The PDK used here is ASAP7 with modified .lib files: the timing, capacitance and power values were changed, while the .lef, .gds and wire RC files are unchanged. All results below are for the modified .lib, and differ from what the original PDK gives.

[config.mk]
export PLATFORM = asap7
export DESIGN_NAME = dc_datapath_core
export DESIGN_NICKNAME = d
export VERILOG_FILES = /design/src/rtl/dc_pkg.sv /design/src/rtl/dc_alu.sv /design/src/rtl/dc_datapath_core.sv
export SDC_FILE = /design/constraint.sdc
export NUM_CORES = 1
export LEC_CHECK = 0
export BUFFER_PORTS_ARGS = -buffer_cell BUFx2_ASAP7_75t_R
export CAP_MARGIN = 20
export CORE_MARGIN = 3
export CORE_UTILIZATION = 30
export CORNER = TC
export DETAILED_ROUTE_END_ITERATION = 7
export SETUP_SLACK_MARGIN = 10.0
export SYNTH_ARGS = -nofsm -noshare
export SYNTH_HDL_FRONTEND = slang
export SYNTH_SLANG_ARGS = --single-unit
export TC_NLDM_LIB_FILES = /design/modified/asap7sc7p5t_AO_RVT_TT_nldm_211120.lib /design/modified/asap7sc7p5t_INVBUF_RVT_TT_nldm_220122.lib /design/modified/asap7sc7p5t_OA_RVT_TT_nldm_211120.lib /design/modified/asap7sc7p5t_SIMPLE_RVT_TT_nldm_211120.lib /design/modified/asap7sc7p5t_SEQ_RVT_TT_nldm_220123.lib
[constraint.sdc]
# times in ps, capacitances in fF
create_clock -name clk -period 560 [get_ports clk]
set_input_delay 56 -clock clk [delete_from_list [all_inputs] [get_ports clk]]
set_output_delay 56 -clock clk [all_outputs]
set_load 5 [all_outputs]
[src/rtl/dc_pkg.sv]
// Shared encodings and widths for the 14-bit PID datapath.
// Mux select codes follow the FSM's microcode field layout.
package dc_pkg;

    localparam int DC_W  = 14;
    localparam int DC_PW = 2*DC_W + 1;

    localparam logic [DC_W-1:0] DC_CONST_K = 14'h0A5A;
    localparam logic [DC_W-1:0] DC_MAX     = 14'h1FFF;
    localparam logic [DC_W-1:0] DC_MIN     = 14'h2000;

    typedef enum logic [2:0] {
        ASEL_CFGDATA = 3'd0,
        ASEL_XMEAS   = 3'd1,
        ASEL_ERR     = 3'd2,
        ASEL_PROD    = 3'd3,
        ASEL_DUTY    = 3'd4,
        ASEL_SUMERR  = 3'd5,
        ASEL_DIFERR  = 3'd6,
        ASEL_ZERO    = 3'd7
    } asel_e;

    typedef enum logic [2:0] {
        BSEL_XSET    = 3'd0,
        BSEL_SUMERR  = 3'd1,
        BSEL_PREVERR = 3'd2,
        BSEL_ZERO    = 3'd3,
        BSEL_PID     = 3'd4,
        BSEL_CONST   = 3'd5,
        BSEL_PROD    = 3'd6,
        BSEL_EEPDATA = 3'd7
    } bsel_e;

    // Clamp a 15-bit signed sum into the 14-bit signed range.
    function automatic logic [DC_W-1:0] sat_w(input logic [DC_W:0] s);
        if (s[DC_W] != s[DC_W-1])
            return s[DC_W] ? DC_MIN : DC_MAX;
        return s[DC_W-1:0];
    endfunction

endpackage

[src/rtl/dc_alu.sv]
// Shared 15-bit adder/subtractor for the PID datapath.
// Build option DC_ALU_SAT_EN: saturate the 14-bit result instead of wrapping.
module dc_alu
    import dc_pkg::*;
(
    input  logic [DC_W-1:0] i_a,
    input  logic [DC_W-1:0] i_b,
    input  logic            i_subtract,
    input  logic            i_wrap,
    output logic [DC_W:0]   o_sum,
    output logic [DC_W-1:0] o_dst
);

    logic [DC_W:0] w_a;
    logic [DC_W:0] w_b;

    assign w_a   = {i_a[DC_W-1], i_a};
    assign w_b   = {i_b[DC_W-1], i_b};
    assign o_sum = i_subtract ? (w_a - w_b) : (w_a + w_b);

`ifdef DC_ALU_SAT_EN
    // Booth steps must see the raw sum; only general arithmetic clamps.
    assign o_dst = i_wrap ? o_sum[DC_W-1:0] : sat_w(o_sum);
`else
    logic w_unused_wrap;
    assign w_unused_wrap = i_wrap;
    assign o_dst         = o_sum[DC_W-1:0];
`endif

endmodule

[src/rtl/dc_datapath_core.sv]
// PID arithmetic datapath: operand muxes, working registers and Booth product register.
// Build option DC_ALU_SAT_EN selects saturating add/sub in dc_alu.
module dc_datapath_core
    import dc_pkg::*;
(
    input  logic            clk,
    input  logic            rst_n,
    input  logic [DC_W-1:0] eep_rd_data,
    input  logic [DC_W-1:0] xmeas,
    input  logic [DC_W-1:0] cfg_data,
    input  logic [2:0]      c_asel,
    input  logic [2:0]      c_bsel,
    input  logic            c_subtract,
    input  logic            c_err,
    input  logic            c_duty,
    input  logic            c_sumerr,
    input  logic            c_diferr,
    input  logic            c_xset,
    input  logic            c_preverr,
    input  logic            c_pid,
    input  logic            c_init_prod,
    input  logic            c_multsat,
    input  logic            c_clr_duty,
    output logic [DC_W-1:0] dst,
    output logic [1:0]      c_prod
);

    logic [DC_W-1:0]  r_err;
    logic [DC_W-1:0]  r_duty;
    logic [DC_W-1:0]  r_sumerr;
    logic [DC_W-1:0]  r_diferr;
    logic [DC_W-1:0]  r_xset;
    logic [DC_W-1:0]  r_preverr;
    logic [DC_W-1:0]  r_pid;
    logic [DC_PW-1:0] r_prod;

    logic [DC_W-1:0]  w_a;
    logic [DC_W-1:0]  w_b;
    logic [DC_W:0]    w_sum;
    logic [DC_W-1:0]  w_prod_hi;
    logic [DC_W-1:0]  w_prod_q11;
    logic [DC_W-1:0]  w_prod_sat;
    logic             w_booth_step;
    logic             w_q11_fits;

    assign w_booth_step = (asel_e'(c_asel) == ASEL_PROD);
    assign w_prod_hi    = r_prod[DC_PW-1:DC_W+1];
    assign w_prod_q11   = r_prod[25:12];

    // P>>>11 fits in 14 bits only when the four top product bits agree.
    assign w_q11_fits = (&r_prod[28:25]) | ~(|r_prod[28:25]);
    assign w_prod_sat = w_q11_fits ? w_prod_q11 : (r_prod[28] ? DC_MIN : DC_MAX);

    always_comb begin
        w_a = '0;
        case (asel_e'(c_asel))
            ASEL_CFGDATA: w_a = cfg_data;
            ASEL_XMEAS:   w_a = xmeas;
            ASEL_ERR:     w_a = r_err;
            ASEL_PROD:    w_a = w_prod_hi;
            ASEL_DUTY:    w_a = r_duty;
            ASEL_SUMERR:  w_a = r_sumerr;
            ASEL_DIFERR:  w_a = r_diferr;
            ASEL_ZERO:    w_a = '0;
            default:      w_a = '0;
        endcase
    end

    always_comb begin
        w_b = '0;
        if (c_multsat) begin
            w_b = w_prod_sat;
        end else begin
            case (bsel_e'(c_bsel))
                BSEL_XSET:    w_b = r_xset;
                BSEL_SUMERR:  w_b = r_sumerr;
                BSEL_PREVERR: w_b = r_preverr;
                BSEL_ZERO:    w_b = '0;
                BSEL_PID:     w_b = r_pid;
                BSEL_CONST:   w_b = DC_CONST_K;
                BSEL_PROD:    w_b = w_prod_q11;
                BSEL_EEPDATA: w_b = eep_rd_data;
                default:      w_b = '0;
            endcase
        end
    end

    dc_alu u_alu (
        .i_a        (w_a),
        .i_b        (w_b),
        .i_subtract (c_subtract),
        .i_wrap     (w_booth_step),
        .o_sum      (w_sum),
        .o_dst      (dst)
    );

    always_ff @(posedge clk or negedge rst_n) begin
        if (!rst_n) begin
            r_err     <= '0;
            r_duty    <= '0;
            r_sumerr  <= '0;
            r_diferr  <= '0;
            r_xset    <= '0;
            r_preverr <= '0;
            r_pid     <= '0;
        end else begin
            if (c_err)     r_err     <= dst;
            if (c_sumerr)  r_sumerr  <= dst;
            if (c_diferr)  r_diferr  <= dst;
            if (c_xset)    r_xset    <= dst;
            if (c_preverr) r_preverr <= dst;
            if (c_pid)     r_pid     <= dst;
            if (c_clr_duty)
                r_duty <= '0;
            else if (c_duty)
                r_duty <= dst;
        end
    end

    // Booth step: the full 15-bit sum becomes the new upper half, shifting the multiplier right.
    always_ff @(posedge clk or negedge rst_n) begin
        if (!rst_n)
            r_prod <= '0;
        else if (c_init_prod)
            r_prod <= {{DC_W{1'b0}}, dst, 1'b0};
        else if (w_booth_step)
            r_prod <= {w_sum, r_prod[DC_W:1]};
    end

    assign c_prod = r_prod[1:0];

endmodule

[asap7_excerpts/config.mk]
# Some lines of asap7/config.mk
# A value set with ?= is a default, which the design's own settings replace.
export DONT_USE_CELLS          = *x1p*_ASAP7* *xp*_ASAP7*
export DONT_USE_CELLS          += SDF* ICG*
export PLACE_DENSITY ?= 0.60
export MIN_ROUTING_LAYER       ?= M2
export MIN_CLK_ROUTING_LAYER   ?= M4
export MAX_ROUTING_LAYER       ?= M7
[asap7_excerpts/tech.lef]
# Some lines of asap7/lef/asap7_tech_1x_201209.lef
LAYER M1
  TYPE ROUTING ;
  DIRECTION VERTICAL ;
  PITCH 0.036 ;
  WIDTH 0.018 ;
END M1
LAYER M2
  TYPE ROUTING ;
  DIRECTION HORIZONTAL ;
  WIDTH 0.018 ;
  PITCH 0.045 0.036 ;
END M2
LAYER M3
  TYPE ROUTING ;
  DIRECTION VERTICAL ;
  PITCH 0.036 ;
  WIDTH 0.018 ;
END M3
LAYER M4
  TYPE ROUTING ;
  DIRECTION HORIZONTAL ;
  PITCH 0.048 ;
  WIDTH 0.024 ;
END M4
LAYER M5
  TYPE ROUTING ;
  DIRECTION VERTICAL ;
  PITCH 0.048 ;
  WIDTH 0.024 ;
END M5
LAYER M6
  TYPE ROUTING ;
  DIRECTION HORIZONTAL ;
  PITCH 0.064 ;
  WIDTH 0.032 ;
END M6
LAYER M7
  TYPE ROUTING ;
  DIRECTION VERTICAL ;
  PITCH 0.064 ;
  WIDTH 0.032 ;
  TYPE ROUTING ;
  DIRECTION VERTICAL ;
END M7
# Some lines of asap7/lef/asap7sc7p5t_28_R_1x_220121a.lef
SITE asap7sc7p5t
  CLASS CORE ;
  SIZE 0.054 BY 0.270 ;
END asap7sc7p5t
[asap7_excerpts/setRC.tcl]
# Some lines of asap7/setRC.tcl
# kohm/um and fF/um, for estimates until the routed wires are extracted.
set_layer_rc -layer M2 -resistance 4.62311E-02 -capacitance 1.84542E-01
set_layer_rc -layer M3 -resistance 3.63251E-02 -capacitance 1.53955E-01
set_layer_rc -layer M4 -resistance 2.03083E-02 -capacitance 1.89434E-01
set_layer_rc -layer M5 -resistance 1.93005E-02 -capacitance 1.71593E-01
set_layer_rc -layer M6 -resistance 1.18619E-02 -capacitance 1.76146E-01
set_layer_rc -layer M7 -resistance 1.25311E-02 -capacitance 1.47030E-01
set_wire_rc -signal -resistance 3.23151E-02 -capacitance 1.73323E-01
set_wire_rc -clock -resistance 5.13971E-02 -capacitance 1.44549E-01
[asap7_excerpts/modified/cells.lib]
/* modified .lib: these are not the original PDK's values */
/* Excerpt of the modified library that the flow read. Cells: for some kinds of gate, the type with
   the most total area after synthesis of run 1. Some cells of the worst setup path after synthesis
   of run 1 are included. Delay tables are given for some arcs of that path, cut to the rows and
   columns near its slews and loads. Of an arc's conditions, only those that set its delay on the
   path are kept. The other tables are samples, cut to their first index points. All files have the
   units and conditions of the first. Other cells, attributes and tables are omitted. */
/* /design/modified/asap7sc7p5t_AO_RVT_TT_nldm_211120.lib (modified) */
library (asap7sc7p5t_AO_RVT_TT_nldm_211120) {
  delay_model : table_lookup;
  capacitive_load_unit (1,ff);
  leakage_power_unit : "1pW";
  time_unit : "1ps";
  voltage_unit : "1V";
  nom_voltage : 0.7;
  lu_table_template (delay_template_7x7_x1) {
    variable_1 : input_net_transition;
    variable_2 : total_output_net_capacitance;
  }
  power_lut_template (power_template_7x7_x1) {
    variable_1 : input_transition_time;
    variable_2 : total_output_net_capacitance;
  }
  cell (AO21x1_ASAP7_75t_R) {
    area : 0.08748;
    leakage_power () {
      value : 177.146;
    }
    pin (Y) {
      direction : output;
      function : "(A1 * A2) + (B)";
      timing () {
        related_pin : "A1";
        timing_sense : positive_unate;
        timing_type : combinational;
        cell_rise (delay_template_7x7_x1) {
          index_1 ("5, 10");
          index_2 ("0.72, 1.44, 2.88");
          values ( \
            "11.2751, 13.4881, 17.5094", \
            "12.0243, 14.2362, 18.2538" \
          );
        }
      }
      internal_power () {
        related_pin : "B";
        when : "(!A1 * !A2)";
        rise_power (power_template_7x7_x1) {
          index_1 ("5, 10");
          index_2 ("0.72, 1.44");
          values ( \
            "0.131394, 0.136664", \
            "0.125986, 0.130958" \
          );
        }
      }
    }
    pin (A1) {
      direction : input;
      capacitance : 0.528224;
    }
    pin (A2) {
      direction : input;
      capacitance : 0.541519;
    }
    pin (B) {
      direction : input;
      capacitance : 0.5422;
    }
  }
}
/* /design/modified/asap7sc7p5t_INVBUF_RVT_TT_nldm_220122.lib (modified) */
library (asap7sc7p5t_INVBUF_RVT_TT_nldm_211120) {
  lu_table_template (delay_template_7x7_x1) {
    variable_1 : input_net_transition;
    variable_2 : total_output_net_capacitance;
  }
  cell (BUFx2_ASAP7_75t_R) {
    area : 0.0729;
    leakage_power () {
      value : 159.618;
    }
    pin (Y) {
      direction : output;
      function : "A";
      timing () {
        related_pin : "A";
        timing_sense : positive_unate;
        timing_type : combinational;
        cell_rise (delay_template_7x7_x1) {
          index_1 ("5, 10, 20");
          index_2 ("1.44, 2.88");
          values ( \
            "19.0244, 22.7491", \
            "21.0214, 24.6679", \
            "24.6505, 28.3217" \
          );
        }
      }
    }
    pin (A) {
      direction : input;
      capacitance : 0.566336;
    }
  }
  cell (INVx1_ASAP7_75t_R) {
    area : 0.04374;
    leakage_power () {
      value : 52.6936;
    }
    pin (Y) {
      direction : output;
      function : "!A";
      timing () {
        related_pin : "A";
        timing_sense : negative_unate;
        timing_type : combinational;
        cell_rise (delay_template_7x7_x1) {
          index_1 ("40, 80");
          index_2 ("1.44, 2.88, 5.76");
          values ( \
            "15.5239, 21.1771, 29.9714", \
            "21.0925, 29.0555, 40.7397" \
          );
        }
      }
    }
    pin (A) {
      direction : input;
      capacitance : 0.843102;
    }
  }
}
/* /design/modified/asap7sc7p5t_OA_RVT_TT_nldm_211120.lib (modified) */
library (asap7sc7p5t_OA_RVT_TT_nldm_211120) {
  lu_table_template (delay_template_7x7_x1) {
    variable_1 : input_net_transition;
    variable_2 : total_output_net_capacitance;
  }
  cell (OA21x2_ASAP7_75t_R) {
    area : 0.10206;
    leakage_power () {
      value : 209.83;
    }
    pin (Y) {
      direction : output;
      function : "(A1 * B) + (A2 * B)";
    }
    pin (A1) {
      direction : input;
      capacitance : 0.698902;
    }
    pin (A2) {
      direction : input;
      capacitance : 0.736963;
    }
    pin (B) {
      direction : input;
      capacitance : 0.721544;
    }
  }
  cell (OA33x2_ASAP7_75t_R) {
    area : 0.1458;
    pin (Y) {
      direction : output;
      function : "(A1 * B1) + (A1 * B2) + (A1 * B3) + (A2 * B1) + (A2 * B2) + (A2 * B3) + (A3 * B1) + (A3 * B2) + (A3 * B3)";
      timing () {
        related_pin : "A1";
        timing_sense : positive_unate;
        timing_type : combinational;
        when : "(!A2 * !A3 * B1 * !B2 * !B3)";
        cell_rise (delay_template_7x7_x1) {
          index_1 ("20, 40");
          index_2 ("1.44, 2.88, 5.76");
          values ( \
            "24.1005, 27.1986, 32.483", \
            "27.7581, 30.8477, 36.1351" \
          );
        }
      }
    }
    pin (A1) {
      direction : input;
      capacitance : 0.649849;
    }
    pin (A2) {
      direction : input;
      capacitance : 0.612146;
    }
    pin (A3) {
      direction : input;
      capacitance : 0.693556;
    }
    pin (B1) {
      direction : input;
      capacitance : 0.691566;
    }
    pin (B2) {
      direction : input;
      capacitance : 0.667141;
    }
    pin (B3) {
      direction : input;
      capacitance : 0.737186;
    }
  }
}
/* /design/modified/asap7sc7p5t_SIMPLE_RVT_TT_nldm_211120.lib (modified) */
library (asap7sc7p5t_SIMPLE_RVT_TT_nldm_211120) {
  lu_table_template (delay_template_7x7_x1) {
    variable_1 : input_net_transition;
    variable_2 : total_output_net_capacitance;
  }
  power_lut_template (power_template_7x7_x1) {
    variable_1 : input_transition_time;
    variable_2 : total_output_net_capacitance;
  }
  cell (AND2x2_ASAP7_75t_R) {
    area : 0.08748;
    leakage_power () {
      value : 275.606;
    }
    pin (Y) {
      direction : output;
      function : "(A * B)";
    }
    pin (A) {
      direction : input;
      capacitance : 0.560658;
    }
    pin (B) {
      direction : input;
      capacitance : 0.610534;
    }
  }
  cell (AND3x1_ASAP7_75t_R) {
    area : 0.08748;
    pin (Y) {
      direction : output;
      function : "(A * B * C)";
      timing () {
        related_pin : "A";
        timing_sense : positive_unate;
        timing_type : combinational;
        cell_rise (delay_template_7x7_x1) {
          index_1 ("5, 10, 20");
          index_2 ("1.44, 2.88");
          values ( \
            "26.1993, 32.7973", \
            "27.5693, 34.0915", \
            "30.3804, 36.9668" \
          );
        }
      }
    }
    pin (A) {
      direction : input;
      capacitance : 0.684116;
    }
    pin (B) {
      direction : input;
      capacitance : 0.641497;
    }
    pin (C) {
      direction : input;
      capacitance : 0.640656;
    }
  }
  cell (MAJx2_ASAP7_75t_R) {
    area : 0.13122;
    leakage_power () {
      value : 226.137;
    }
    pin (Y) {
      direction : output;
      function : "(A * B) + (A * C) + (B * C)";
      timing () {
        related_pin : "A";
        timing_sense : positive_unate;
        timing_type : combinational;
        cell_rise (delay_template_7x7_x1) {
          index_1 ("5, 10");
          index_2 ("1.44, 2.88");
          values ( \
            "13.7381, 16.1759", \
            "14.6733, 17.1062" \
          );
        }
      }
    }
    pin (A) {
      direction : input;
      capacitance : 0.561761;
    }
    pin (B) {
      direction : input;
      capacitance : 1.06005;
    }
    pin (C) {
      direction : input;
      capacitance : 0.901469;
    }
  }
  cell (NAND2x1_ASAP7_75t_R) {
    area : 0.08748;
    leakage_power () {
      value : 104.921;
    }
    pin (Y) {
      direction : output;
      function : "(!A) + (!B)";
      timing () {
        related_pin : "A";
        timing_sense : negative_unate;
        timing_type : combinational;
        cell_rise (delay_template_7x7_x1) {
          index_1 ("5, 10, 20");
          index_2 ("0.72, 1.44");
          values ( \
            "9.33939, 12.0072", \
            "10.8833, 13.6386", \
            "14.1756, 16.879" \
          );
        }
      }
      internal_power () {
        related_pin : "B";
        rise_power (power_template_7x7_x1) {
          index_1 ("5, 10, 20");
          index_2 ("0.72, 1.44, 2.88");
          values ( \
            "0.308293, 0.320557, 0.330489", \
            "0.296165, 0.305773, 0.316887", \
            "0.284166, 0.291477, 0.302552" \
          );
        }
      }
    }
    pin (A) {
      direction : input;
      capacitance : 0.950576;
    }
    pin (B) {
      direction : input;
      capacitance : 0.950718;
    }
  }
  cell (NOR2x1_ASAP7_75t_R) {
    area : 0.08748;
    leakage_power () {
      value : 111.605;
    }
    pin (Y) {
      direction : output;
      function : "(!A * !B)";
      timing () {
        related_pin : "A";
        timing_sense : negative_unate;
        timing_type : combinational;
        cell_rise (delay_template_7x7_x1) {
          index_1 ("5, 10");
          index_2 ("0.72, 1.44");
          values ( \
            "10.2557, 13.356", \
            "11.9173, 15.042" \
          );
        }
      }
    }
    pin (A) {
      direction : input;
      capacitance : 1.42193;
    }
    pin (B) {
      direction : input;
      capacitance : 1.4444;
    }
  }
  cell (OR3x1_ASAP7_75t_R) {
    area : 0.08748;
    leakage_power () {
      value : 126.447;
    }
    pin (Y) {
      direction : output;
      function : "(A) + (B) + (C)";
    }
    pin (A) {
      direction : input;
      capacitance : 0.703896;
    }
    pin (B) {
      direction : input;
      capacitance : 0.658144;
    }
    pin (C) {
      direction : input;
      capacitance : 0.658484;
    }
  }
  cell (OR4x1_ASAP7_75t_R) {
    area : 0.10206;
    pin (Y) {
      direction : output;
      function : "(A) + (B) + (C) + (D)";
      timing () {
        related_pin : "C";
        timing_sense : positive_unate;
        timing_type : combinational;
        cell_fall (delay_template_7x7_x1) {
          index_1 ("10, 20");
          index_2 ("0.72, 1.44");
          values ( \
            "24.0644, 26.7103", \
            "25.3784, 28.0342" \
          );
        }
      }
    }
    pin (A) {
      direction : input;
      capacitance : 0.709448;
    }
    pin (B) {
      direction : input;
      capacitance : 0.656707;
    }
    pin (C) {
      direction : input;
      capacitance : 0.651855;
    }
    pin (D) {
      direction : input;
      capacitance : 0.675006;
    }
  }
  cell (TIEHIx1_ASAP7_75t_R) {
    area : 0.04374;
    leakage_power () {
      value : 1.54323;
    }
    pin (H) {
      direction : output;
      function : "1";
    }
  }
  cell (XNOR2x2_ASAP7_75t_R) {
    area : 0.16038;
    leakage_power () {
      value : 432.863;
    }
    pin (Y) {
      direction : output;
      function : "(A * B) + (!A * !B)";
      timing () {
        related_pin : "B";
        timing_sense : negative_unate;
        timing_type : combinational;
        when : "!A";
        cell_fall (delay_template_7x7_x1) {
          index_1 ("20, 40");
          index_2 ("1.44, 2.88, 5.76, 11.52");
          values ( \
            "45.8858, 50.2596, 57.386, 69.7292", \
            "50.5942, 54.9622, 62.0828, 74.4268" \
          );
        }
      }
    }
    pin (A) {
      direction : input;
      capacitance : 1.40062;
    }
    pin (B) {
      direction : input;
      capacitance : 1.3541;
    }
  }
}
/* /design/modified/asap7sc7p5t_SEQ_RVT_TT_nldm_220123.lib (modified) */
library (asap7sc7p5t_SEQ_RVT_TT_nldm_220123) {
  lu_table_template (delay_template_7x7) {
    variable_1 : input_net_transition;
    variable_2 : total_output_net_capacitance;
  }
  power_lut_template (passive_power_template_7x1) {
    variable_1 : input_transition_time;
  }
  cell (DFFASRHQNx1_ASAP7_75t_R) {
    area : 0.37908;
    leakage_power () {
      value : 305.868;
    }
    pin (QN) {
      direction : output;
      function : "IQN";
      timing () {
        related_pin : "CLK";
        timing_sense : non_unate;
        timing_type : rising_edge;
        cell_fall (delay_template_7x7) {
          index_1 ("5, 10, 20");
          index_2 ("1.44, 2.88, 5.76");
          values ( \
            "62.7836, 72.5934, 87.0969", \
            "64.6465, 74.461, 88.9645", \
            "68.2743, 78.0907, 92.5967" \
          );
        }
      }
    }
    pin (CLK) {
      direction : input;
      capacitance : 0.472157;
      internal_power () {
        when : "(!D * !RESETN * !SETN * !QN)";
        rise_power (passive_power_template_7x1) {
          index_1 ("5, 10");
          values ( \
            "0.432563, 0.427855" \
          );
        }
      }
    }
    pin (D) {
      direction : input;
      capacitance : 0.572913;
    }
    pin (RESETN) {
      direction : input;
      capacitance : 0.754586;
    }
    pin (SETN) {
      direction : input;
      capacitance : 1.10104;
    }
    ff (IQN,IQNN) {
      clear : "!SETN";
      clocked_on : "CLK";
      next_state : "!D";
      preset : "!RESETN";
    }
  }
}
(results with the modified .lib)
* After elaboration in Yosys (flattened, before gate mapping)
Index checks and enable logic that the tools add are counted.
Storage, ports and cells: register bits 127, output and inout bits 16, word-level logic and storage cells 42
Operators by class: reductions and logical operators 6, eq/ne operators 14, mux-type cells 10, bitwise gates (word level) 2, add/sub/neg operators 2
Operators with widths (count):
- $pmux W14 S8 | 2
- $mux W14 | 5
- $mux W29 | 2
- $eq A3 B3 Y1 const B | 8
- $add A14 B14 Y15 | 1
- $mux W15 | 1
- $sub A14 B14 Y15 | 1
- $eq A3 B2 Y1 const B | 4
- $eq A3 B1 Y1 const B | 2
- $logic_not A3 Y1 | 2
- $reduce_and A4 Y1 | 1
- $reduce_bool A2 Y1 | 2
- $reduce_or A4 Y1 | 1
- $not A1 Y1 | 1
- $or A1 B1 Y1 | 1

* Longest topological paths before layout
Gate-level depths: netlist of run 1.
depth after elaboration 9, gate-level depth with buffers 20, gate-level depth less buffers 17

* By module
A second synthesis of run 1 with hierarchy kept.
Second synthesis, totals: cells, all modules 924, area total of the unflattened synthesis 128.377 um^2
By module, submodules not included:
- dc_datapath_core | instances 1, area each 109.394 um^2, cells an instance 766
- dc_alu | instances 1, area each 18.983 um^2, cells an instance 158

* Worst setup path after synthesis of run 1
Ideal clock, no wire load.
path type reg2out, start register r_prod[28], end output port dst[11], arrival 507.4 ps, path slack -3.4 ps, path buffers 0, data required time 504.0 ps, stages on the path, launching flop included 14, path through DFFASRHQNx1 -> INVx1 -> AND2x2 -> OA33x2 -> AND2x2 -> AND3x1 -> AND4x1 -> OR3x1 -> XNOR2x2 -> OR4x1 -> OA211x2 -> OAI22x1 -> XNOR2x2 -> INVx1
On the way: cells in the longest elaborated chain, start to end 7
Ends and longest elaborated chain:
- from (decl) | line dc_datapath_core.sv:35 | logic [DC_PW-1:0] r_prod;
- from (signal assigned) | line dc_datapath_core.sv:125 | r_prod <= {{DC_W{1'b0}}, dst, 1'b0};
- from (signal assigned) | line dc_datapath_core.sv:127 | r_prod <= {w_sum, r_prod[DC_W:1]};
- $reduce_or A4 Y1 | line dc_datapath_core.sv:51 | assign w_q11_fits = (&r_prod[28:25]) | ~(|r_prod[28:25]);
- $not A1 Y1 | line dc_datapath_core.sv:51
- $or A1 B1 Y1 | line dc_datapath_core.sv:51
- $mux W14 (*) | line dc_datapath_core.sv:52 | assign w_prod_sat = w_q11_fits ? w_prod_q11 : (r_prod[28] ? DC_MIN : DC_MAX);
- $mux W14 (*) | line dc_datapath_core.sv:71 | if (c_multsat) begin
- $add A14 B14 Y15 / $sub A14 B14 Y15 (equally long branches) | line dc_alu.sv:19 | assign o_sum = i_subtract ? (w_a - w_b) : (w_a + w_b);
- $mux W15 (*) | line dc_alu.sv:19
- to (decl) | line dc_datapath_core.sv:24 | output logic [DC_W-1:0] dst,
Mark *: on every way between the ends. The rest lies on a longest branch, timed or not.

* Worst setup path in the final report of run 1
start register r_prod[26], end output port dst[11]
On the way: cells in the longest elaborated chain, start to end 7
Ends and longest elaborated chain (line):
- $reduce_or A4 Y1 | dc_datapath_core.sv:51
- $not A1 Y1 | dc_datapath_core.sv:51
- $or A1 B1 Y1 | dc_datapath_core.sv:51
- $mux W14 | dc_datapath_core.sv:52
- $mux W14 | dc_datapath_core.sv:71
- $add A14 B14 Y15 / $sub A14 B14 Y15 (equally long branches) | dc_alu.sv:19
- $mux W15 (*) | dc_alu.sv:19
Marked as above.

* Cells and area after synthesis of run 1, for the excerpt's cell types
Instances and area:
- DFFASRHQNx1 | count 127, total area 48.143 um^2
- NAND2x1 | count 133, total area 11.635 um^2
- AO21x1 | count 94, total area 8.223 um^2
- OA21x2 | count 76, total area 7.757 um^2
- BUFx2 | count 58, total area 4.228 um^2
- AND2x2 | count 45, total area 3.937 um^2
- NOR2x1 | count 40, total area 3.499 um^2
- INVx1 | count 77, total area 3.368 um^2
- XNOR2x2 | count 20, total area 3.208 um^2
- OR3x1 | count 35, total area 3.062 um^2
- AND3x1 | count 30, total area 2.624 um^2
- OR4x1 | count 16, total area 1.633 um^2
- MAJx2 | count 7, total area 0.919 um^2
- OA33x2 | count 1, total area 0.146 um^2
- TIEHIx1 | count 1, total area 0.044 um^2
- types not in the excerpt (37) | count 249, total area 33.782 um^2
- total | count 1009, total area 136.206 um^2

* Slew, load and delay along the worst setup path after synthesis of run 1
Ideal clock, no wire load.
Start of the path: path type reg2out, clock arrival at the launching flip-flop 0.0 ps
Arcs:
- DFFASRHQNx1 | pins CLK to QN, edge in and out rise to fall, input slew 0.0 ps, load capacitance 4.17 fF, arc delay 77.2 ps, arrival at the output 77.2 ps
- INVx1 | pins A to Y, edge in and out fall to rise, input slew 50.0 ps, load capacitance 5.32 fF, arc delay 31.2 ps, arrival at the output 108.4 ps
- AND2x2 | pins A to Y, edge in and out rise to rise, input slew 41.4 ps, load capacitance 5.73 fF, arc delay 37.9 ps, arrival at the output 146.3 ps
- OA33x2 | pins A1 to Y, edge in and out rise to rise, input slew 31.0 ps, load capacitance 1.56 fF, arc delay 26.4 ps, arrival at the output 172.7 ps
- AND2x2 | pins B to Y, edge in and out rise to rise, input slew 11.0 ps, load capacitance 1.85 fF, arc delay 22.8 ps, arrival at the output 195.5 ps
- AND3x1 | pins A to Y, edge in and out rise to rise, input slew 13.8 ps, load capacitance 2.21 fF, arc delay 32.1 ps, arrival at the output 227.7 ps
- AND4x1 | pins A to Y, edge in and out rise to rise, input slew 25.8 ps, load capacitance 2.57 fF, arc delay 42.1 ps, arrival at the output 269.8 ps
- OR3x1 | pins A to Y, edge in and out rise to rise, input slew 31.1 ps, load capacitance 3.22 fF, arc delay 19.7 ps, arrival at the output 289.5 ps
- XNOR2x2 | pins B to Y, edge in and out rise to fall, input slew 20.3 ps, load capacitance 2.71 fF, arc delay 49.8 ps, arrival at the output 339.3 ps
- OR4x1 | pins C to Y, edge in and out fall to fall, input slew 19.6 ps, load capacitance 0.50 fF, arc delay 24.5 ps, arrival at the output 363.8 ps
- OA211x2 | pins C to Y, edge in and out fall to fall, input slew 8.2 ps, load capacitance 3.48 fF, arc delay 34.8 ps, arrival at the output 398.6 ps
- OAI22x1 | pins B2 to Y, edge in and out fall to rise, input slew 18.0 ps, load capacitance 1.35 fF, arc delay 15.0 ps, arrival at the output 413.6 ps
- XNOR2x2 | pins B to Y, edge in and out rise to fall, input slew 20.4 ps, load capacitance 9.25 fF, arc delay 64.9 ps, arrival at the output 478.6 ps
- INVx1 | pins A to Y, edge in and out fall to rise, input slew 44.9 ps, load capacitance 5.00 fF, arc delay 28.9 ps, arrival at the output 507.4 ps
At the end point: arrival 507.4 ps, data required time 504.0 ps, path slack -3.4 ps

(results with the modified .lib)
==> results by group, run 1 <==
Run
  – Max-cap violations: 0

Floorplan
  – # IOs: between 70 and 80
  – Die height: approximately 27 µm
  – # rows: about 80
  – Die X: approximately 27 µm
  – Placeable core region: roughly 450 µm²
  – Total Die Area: approximately 750 µm²
  – Starting Density: 0.3040

Hold path
  – Worst hold path type: in2async

Timing
  – Relative slew slack: 0.4459
  – Clk_skew: between 10 and 15 ps
  – Worst hold slack: between 3 and 4 ps
  – # setup viols final: 12
  – Final Worst Setup Slack: -69.72 ps
  – Hold Violations, Final: 0
  – RSZ-0062 raised after global routing: yes
  – Max Fclk: ~1.6 GHz
  – Worst-Margin Slew: 177.3 ps
  – Final slew viol count: 0
  – Crit share post-route: 1.125
  – Fin crit period: 629.7 ps

Critical path
  – Worst r2r src: r_prod[26]
  – CP Capture Type: output port
  – Critical Path RT: a little over 500 ps
  – Crit-path max FO: 8
  – Critical-path top delay cell: DFFASRHQNx1
  – R2r setup slk: -0.2 ps
  – CP Cell Sequence: OR3x1 > AND2x4 > OA33x2 > AND2x4 > AND3x1 > BUFx3 > AO31x2 > XNOR2x2 > NOR2x1 > OR4x1 > OA211x2 > OAI22x1 > XNOR2x2 > INVx2 > BUFx6f
  – Crit path launch: r_prod[26]
  – Worst setup SP type: flip-flop
  – Crit path DAT: about 570 ps
  – Kind of critical path: reg2out
  – Worst Reg-to-Reg Cells: 17
  – Max incr delay on CP: roughly 80 ps
  – FF-to-FF End: r_preverr[11]

Global routing
  – Largest net degree at the start of global routing: 52
  – GRT Util Overall: 0.06689
  – Grt ovf: 0
  – Vias in the first global route: approximately 10000
  – Global-route wire length before repair: 6.077 mm

Detailed routing
  – Drt pass-1 iters: 4
  – Post-detailed-route via-to-cell ratio: roughly 7.6
  – Post-DRT Antenna Nets: 0
  – Vias: between 10000 and 15000
  – Wirelength, routed: 4.213 mm
  – # DRC: 0
  – Mean routed wirelength per cell: between 2 and 3 µm
  – Starting DRT DRC Count: about 240

Synth
  – Area share of the largest cell type after synthesis: 0.3535
  – Largest area contributor in the synthesized netlist: DFFASRHQNx1
  – Commonest cells in the netlist: NAND2x1 (133), DFFASRHQNx1 (127), AO21x1 (94), INVx1 (77), OA21x2 (76)
  – Synth warnings: 1
  – Top post-synthesis cells by area: DFFASRHQNx1 (35%), NAND2x1 (8.5%), AO21x1 (6.0%), OA21x2 (5.7%), OA211x2 (5.0%)
  – Cell Area, Synth: 136.2 µm²
  – Post-synth top flop: DFFASRHQNx1
  – Most frequent cell after synthesis: NAND2x1
  – Ys async rst share: 1.000
  – Sequential share of the synthesized area: 0.3535
  – Syn Inst Count: approximately 1000
  – Post-Syn Area per Cell: around 0.13 µm²
  – Register bit count reported by yosys: roughly 130
  – Synth cell types: 52

CTS
  – Deepest clock path buffer count: 2
  – # H-tree levels: 4
  – Inserted Clock Buffers: 17
  – Clock Pin Slew Worst Setup and Hold Paths: about 15 ps
  – Clock sinks: ~130
  – Clock Latency Late Sink: 95 ps
  – Clk root buf: BUFx8
  – CTS tree: built

Final layout
  – N_diodes: 0
  – Post-route insts no fill: 1458
  – Area of the multi-input gates: between 70 and 80 µm²
  – Post-layout nets: ~1400
  – Storage element area: 48.14 µm²
  – Fillcell total: approximately 2100
  – Share of cells above drive strength 1: 0.3963
  – Syn-to-layout area delta: 22.43%

Pwr
  – VDD IR max: 4728 µV
  – Leak: approximately 150 nW
  – PwrDens: roughly 16000 mW/mm²

Placed design
  – DP HPWL: about 3.3 mm
  – Dpl cells: approximately 1400
  – Place WS: -11.28 ps
  – IO Port Bufs: 76
  – GP Congestion: 0.6211

Run status
  – Violated checks: setup timing
  – Run status: finished with violations
per-stage QoR:
| step | instance area, µm² | total power, W | setup TNS (ps) | util |
|---|---|---|---|---|
| after floorplan | 141.8 | 0.001645 | 0 | - |
| after global placement | 156.8 | 0.002001 | -16.00 | 0.3500 |
| after detailed placement | 156.8 | 0.002003 | -34.06 | 0.3500 |
| after CTS | 166.1 | 0.002569 | -534.3 | 0.3707 |
| after global routing | 166.8 | 0.002661 | -710.9 | 0.3722 |
| final | 166.8 | 0.002596 | -564.7 | 0.3722 |
worst max-delay path: cells and delay by family, from the launching register on:
kind | cells | cell delay [ps]
AO/OA/AOI/OAI | 4 | 101
buffers and inverters | 3 | 51
XOR/XNOR | 2 | 88
AND/OR/NAND/NOR | 6 | 155
flip-flops | 1 | 80
layout by cell type, fill, tap and decap left out, drive strengths merged, types with 14 or more instances in the layout:
cell,instances
NOR2,41
DFFASRHQN,127
OA211,58
AOI21,24
TIEHI,127
AND3,31
AND2,46
OA21,76
AO221,14
NAND2,134
OR4,16
OR2,17
AO21,94
INV,87
OAI21,16
BUF,230
XNOR2,23
OR3,35
OA22,14
final cells by class:
type | count | area share
multi-input combinational | 731 | 0.4714
sequential | 127 | 0.2887
timing repair buffer | 207 | 0.1127
clock buffer | 23 | 0.04162
tie | 127 | 0.03331
tap | 156 | 0.02728
inverter | 79 | 0.02142
clock inverter | 8 | 0.003585
how the worst max path moves through the flow:
stage | endpoint | slack [ps] | cells after the start
global placement | dst[11] | -7 | 16
detailed placement | dst[11] | -11 | 16
floorplan | dst[11] | 17 | 13
finish | dst[11] | -70 | 15
CTS | dst[11] | -66 | 15
global route | dst[12] | -81 | 18
layer usage:
layer / wire [µm] / GRT usage / share of wire / vias up
M1: - / - / - / 3985
M2: 1571 / 0.1467 / 0.37 / 6291
M3: 2044 / 0.1351 / 0.49 / 683
M4: 367 / 0.01621 / 0.087 / 106
M5: 229 / 0.02697 / 0.054 / 0
M6: 0 / 0 / 0 / 0
M7: 0 / 0 / 0 / -
kinds of logic after synthesis:
group,count (synthesis),share of synthesized area
compound gates,354,0.3034
simple gates,337,0.2249
buf+inv,150,0.07108
flops,127,0.3535
xor+xnor,30,0.03565
fa+ha+maj,10,0.01124
other cells,1,0.0003211
registers in the layout, indices dropped and copies added, names as in the netlist:
name       flops
r_diferr      14
r_duty        14
r_err         14
r_pid         14
r_preverr     14
r_prod        29
r_sumerr      14
r_xset        14
report_power, final:
| part | internal (W) | leakage, nW | switching, W | total [W] |
|---|---|---|---|---|
| combinational | 0.000698 | 115 | 0.000597 | 0.00130 |
| clock | 0.000361 | 13.5 | 0.000141 | 0.000502 |
| sequential | 0.000691 | 23.7 | 0.000108 | 0.000798 |
timing repair:
item | 4_1_cts | 5_1_grt
setup buffers | 2 | 4
gates resized for setup | 36 | 7
pin swaps | 22 | 12
endpoints found under the setup margin | 10 | 13
hold endpoints to repair | 33 | 1
hold buffers | 7 | 1
Note: power is estimated with default switching activity, not from simulation.
==> run 2, diff against run 1 <==
--- a/config.mk
+++ b/config.mk
@@ -14,5 +14,7 @@
 export SETUP_SLACK_MARGIN = 10.0
 export SYNTH_ARGS = -nofsm -noshare
 export SYNTH_HDL_FRONTEND = slang
+export SYNTH_HIERARCHICAL = 1
+export SYNTH_MINIMUM_KEEP_SIZE = 0
 export SYNTH_SLANG_ARGS = --single-unit
 export TC_NLDM_LIB_FILES = /design/modified/asap7sc7p5t_AO_RVT_TT_nldm_211120.lib /design/modified/asap7sc7p5t_INVBUF_RVT_TT_nldm_220122.lib /design/modified/asap7sc7p5t_OA_RVT_TT_nldm_211120.lib /design/modified/asap7sc7p5t_SIMPLE_RVT_TT_nldm_211120.lib /design/modified/asap7sc7p5t_SEQ_RVT_TT_nldm_220123.lib
(results with the modified .lib)
==> run 2 against run 1 <==
  * The flow still finishes with violations (setup timing)
  * Via count is 9.1% lower
  * Routed wire length decreased by 8.3%
  * Synthesized area shrank 5.7%
  * Power is 8.3% lower
  * Synthesized cell count down 8.4%
  * Combinational power shrank 8%
  * Flip-flop and latch count unchanged
  * Non-clock buffer count is 18 lower
  * Worst setup slack lost 4.5 ps
  * Cell count down 8.0%
  * Critical path depth rose by 1
  * Sequential share of layout area increased by 2.3 points
  * Largest cell class unchanged
==> results by group, run 2 <==
Final layout
  – Post-layout nets: 1241
  – Most frequent cells in the layout: DFFASRHQNx1 (127), TIEHIx1 (127), NOR2x1 (117)
  – Post-layout util: 0.3696
  – Largest reg by FF count: r_prod
  – Max reg flops: 29
  – Share of cells above drive strength 1: 0.3762
  – Fillcell total: slightly above 2000
  – Syn-to-layout area delta: 20.27%
  – Area of the multi-input gates: just over 70 µm²
  – N_diodes: 0
  – Storage element area: around 48 µm²

CTS
  – Clock Pin Slew Worst Setup and Hold Paths: between 15 and 20 ps
  – # H-tree levels: 4
  – Clk root buf: BUFx4
  – Inserted Clock Buffers: 17
  – Clock sinks: 127
  – Deepest clock path buffer count: 2
  – CTS tree: built
  – Clock Latency Late Sink: 100 ps

Timing
  – Worst-Margin Slew: 200.7 ps
  – Max Fclk: 1.577 GHz
  – Final slew viol count: 0
  – RSZ-0062 raised after global routing: yes
  – Fin crit period: 634.2 ps
  – Final Worst Setup Slack: -74.24 ps
  – Worst hold slack: about 6.1 ps
  – Relative slew slack: 0.3729
  – Clk_skew: 6.735 ps
  – Hold Violations, Final: 0
  – Crit share post-route: 1.133
  – Sum Neg Setup Slack: -681.2 ps
  – # setup viols final: 12

Floorplan
  – Die height: 26.69 µm
  – Die X: roughly 27 µm
  – Starting Density: 0.3073
  – # rows: between 70 and 80
  – Total Die Area: 712.1 µm²
  – # IOs: 77
  – Placeable core region: around 420 µm²

Global routing
  – GR Util M2: 0.1439
  – Global-route wire length before repair: between 5 and 6 mm
  – Grt ovf: 0
  – Largest net degree at the start of global routing: 79
  – M3 Usage GRT: 0.1290
  – Grt M4 use: 0.01800
  – GRT Util Overall: 0.06455
  – Grt peak-use layer: M2
  – Vias in the first global route: between 8000 and 9000

Synth
  – Syn Inst Count: 924
  – Sequential share of the synthesized area: 0.3750
  – Area share of the largest cell type after synthesis: 0.3750
  – Commonest cells in the netlist: DFFASRHQNx1 (127), NOR2x1 (117), AO21x1 (116), NAND2x1 (76), INVx1 (46)
  – Largest area contributor in the synthesized netlist: DFFASRHQNx1
  – Register bit count reported by yosys: around 130
  – Synth warnings: 33
  – Ys async rst share: 1.000
  – Post-synth top flop: DFFASRHQNx1
  – Most frequent cell after synthesis: DFFASRHQNx1
  – Post-Syn Area per Cell: roughly 0.14 µm²
  – Top post-synthesis cells by area: DFFASRHQNx1 (38%), NOR2x1 (8.0%), AO21x1 (7.9%), NAND2x1 (5.2%), OA211x2 (4.1%)
  – Cell Area, Synth: roughly 130 µm²
  – Synth cell types: ~50

Critical path
  – Kind of critical path: reg2out
  – Crit path DAT: roughly 580 ps
  – Worst setup SP type: flip-flop
  – Crit-path max FO: 9
  – CP Capture Type: output port
  – Critical Path RT: just over 500 ps

Placed design
  – DP HPWL: ~3.0 mm
  – GP Congestion: approximately 0.6
  – Place WS: roughly 2.8 ps
  – IO Port Bufs: 76

Detailed routing
  – Drt pass-1 iters: 4
  – # DRC: 0
  – Wirelength, routed: ~3.9 mm
  – Vias: between 10000 and 15000
  – Mean routed wirelength per cell: roughly 2.9 µm
  – Starting DRT DRC Count: around 270
  – Post-detailed-route via-to-cell ratio: around 7.5
  – Post-DRT Antenna Nets: 0

Pwr
  – Leak: between 100 and 150 nW
  – PwrDens: 15420 mW/mm²
  – VDD IR max: 3315 µV
  – Tot Pwr: 0.002381 W

Run status
  – Violated checks: setup timing
  – Run status: finished with violations

Run
  – Max-cap violations: 0

Hold path
  – Worst hold path type: in2async
-- run 2: area by class of cell --
cell class,count,share of cell area
Clock buffer,24,0.03286
Clock inverter,8,0.003777
Inverter,51,0.01577
Multi-Input combinational cell,665,0.4568
Sequential cell,127,0.3118
Tap cell,150,0.02833
Tie cell,127,0.03598
Timing Repair Buffer,189,0.1146
-- run 2: per-layer routing --
metal	up-vias	routed length (µm)
M6	0	0
M3	617	1868
M1	3569	-
M5	0	172
M4	78	349
M7	-	0
M2	5791	1472
-- run 2: cells by family after synthesis --
group / share of synthesized area
adders and majority gates: 0.01136
AOI/OAI and AO/OA: 0.2873
DFF: 0.3750
other: 0.0003407
buffers and inverters: 0.07916
xor gates and xnor gates: 0.04179
and+or+nand+nor: 0.2050
-- run 2: per-stage QoR --
stage	cells	cell area, µm²
finish	1341	154.4
detailed placement	1287	145.1
floorplan	1050	134.6
global placement	1287	145.1
global route	1341	154.4
CTS	1338	153.4
-- run 2: final timing paths --
| path | startpoint | endpoint | slack [ps] | cells past startpoint |
|---|---|---|---|---|
| setup / recovery | r_prod[26] | dst[12] | -74 | 16 |
| hold / removal | rst_n | r_xset[13] | 6 | 3 |
| setup reg to reg | r_prod[26] | r_duty[10] | -1 | 20 |
| hold reg to reg | r_duty[3] | r_duty[3] | 76 | 2 |
| max in group asynchronous | rst_n | r_err[9] | 423 | 4 |
| min in group clk | c_init_prod | r_prod[1] | 15 | 3 |
-- run 2: timing repair --
item,4_1_cts,5_1_grt
hold buffers,4,0
hold endpoints to repair,63,0
setup buffers,15,3
pin swaps,14,9
gates resized for setup,36,20
endpoints found under the setup margin,12,36
-- run 2: report_power, final --
| group | total (W) | internal, W | leakage [nW] | switching [W] |
|---|---|---|---|---|
| Sequential | 0.000806 | 0.000678 | 22.7 | 0.000128 |
| Clock | 0.000383 | 0.000260 | 9.55 | 0.000123 |
| Combinational | 0.00119 | 0.000680 | 102 | 0.000512 |
-- run 2: critical path, stage by stage, from the launching register on --
cell,delay (ps)
DFFASRHQNx1,75
AND3x1,37
NAND2x1,12
AND2x6,32
OAI21x1,12
OA21x2,26
AND2x4,23
XNOR2x2,44
FAx1,16
INVx1,16
AO22x2,21
AO221x1,21
AND5x2,29
AOI22x1,19
OAI21x1,15
XOR2x2,48
BUFx6f,24
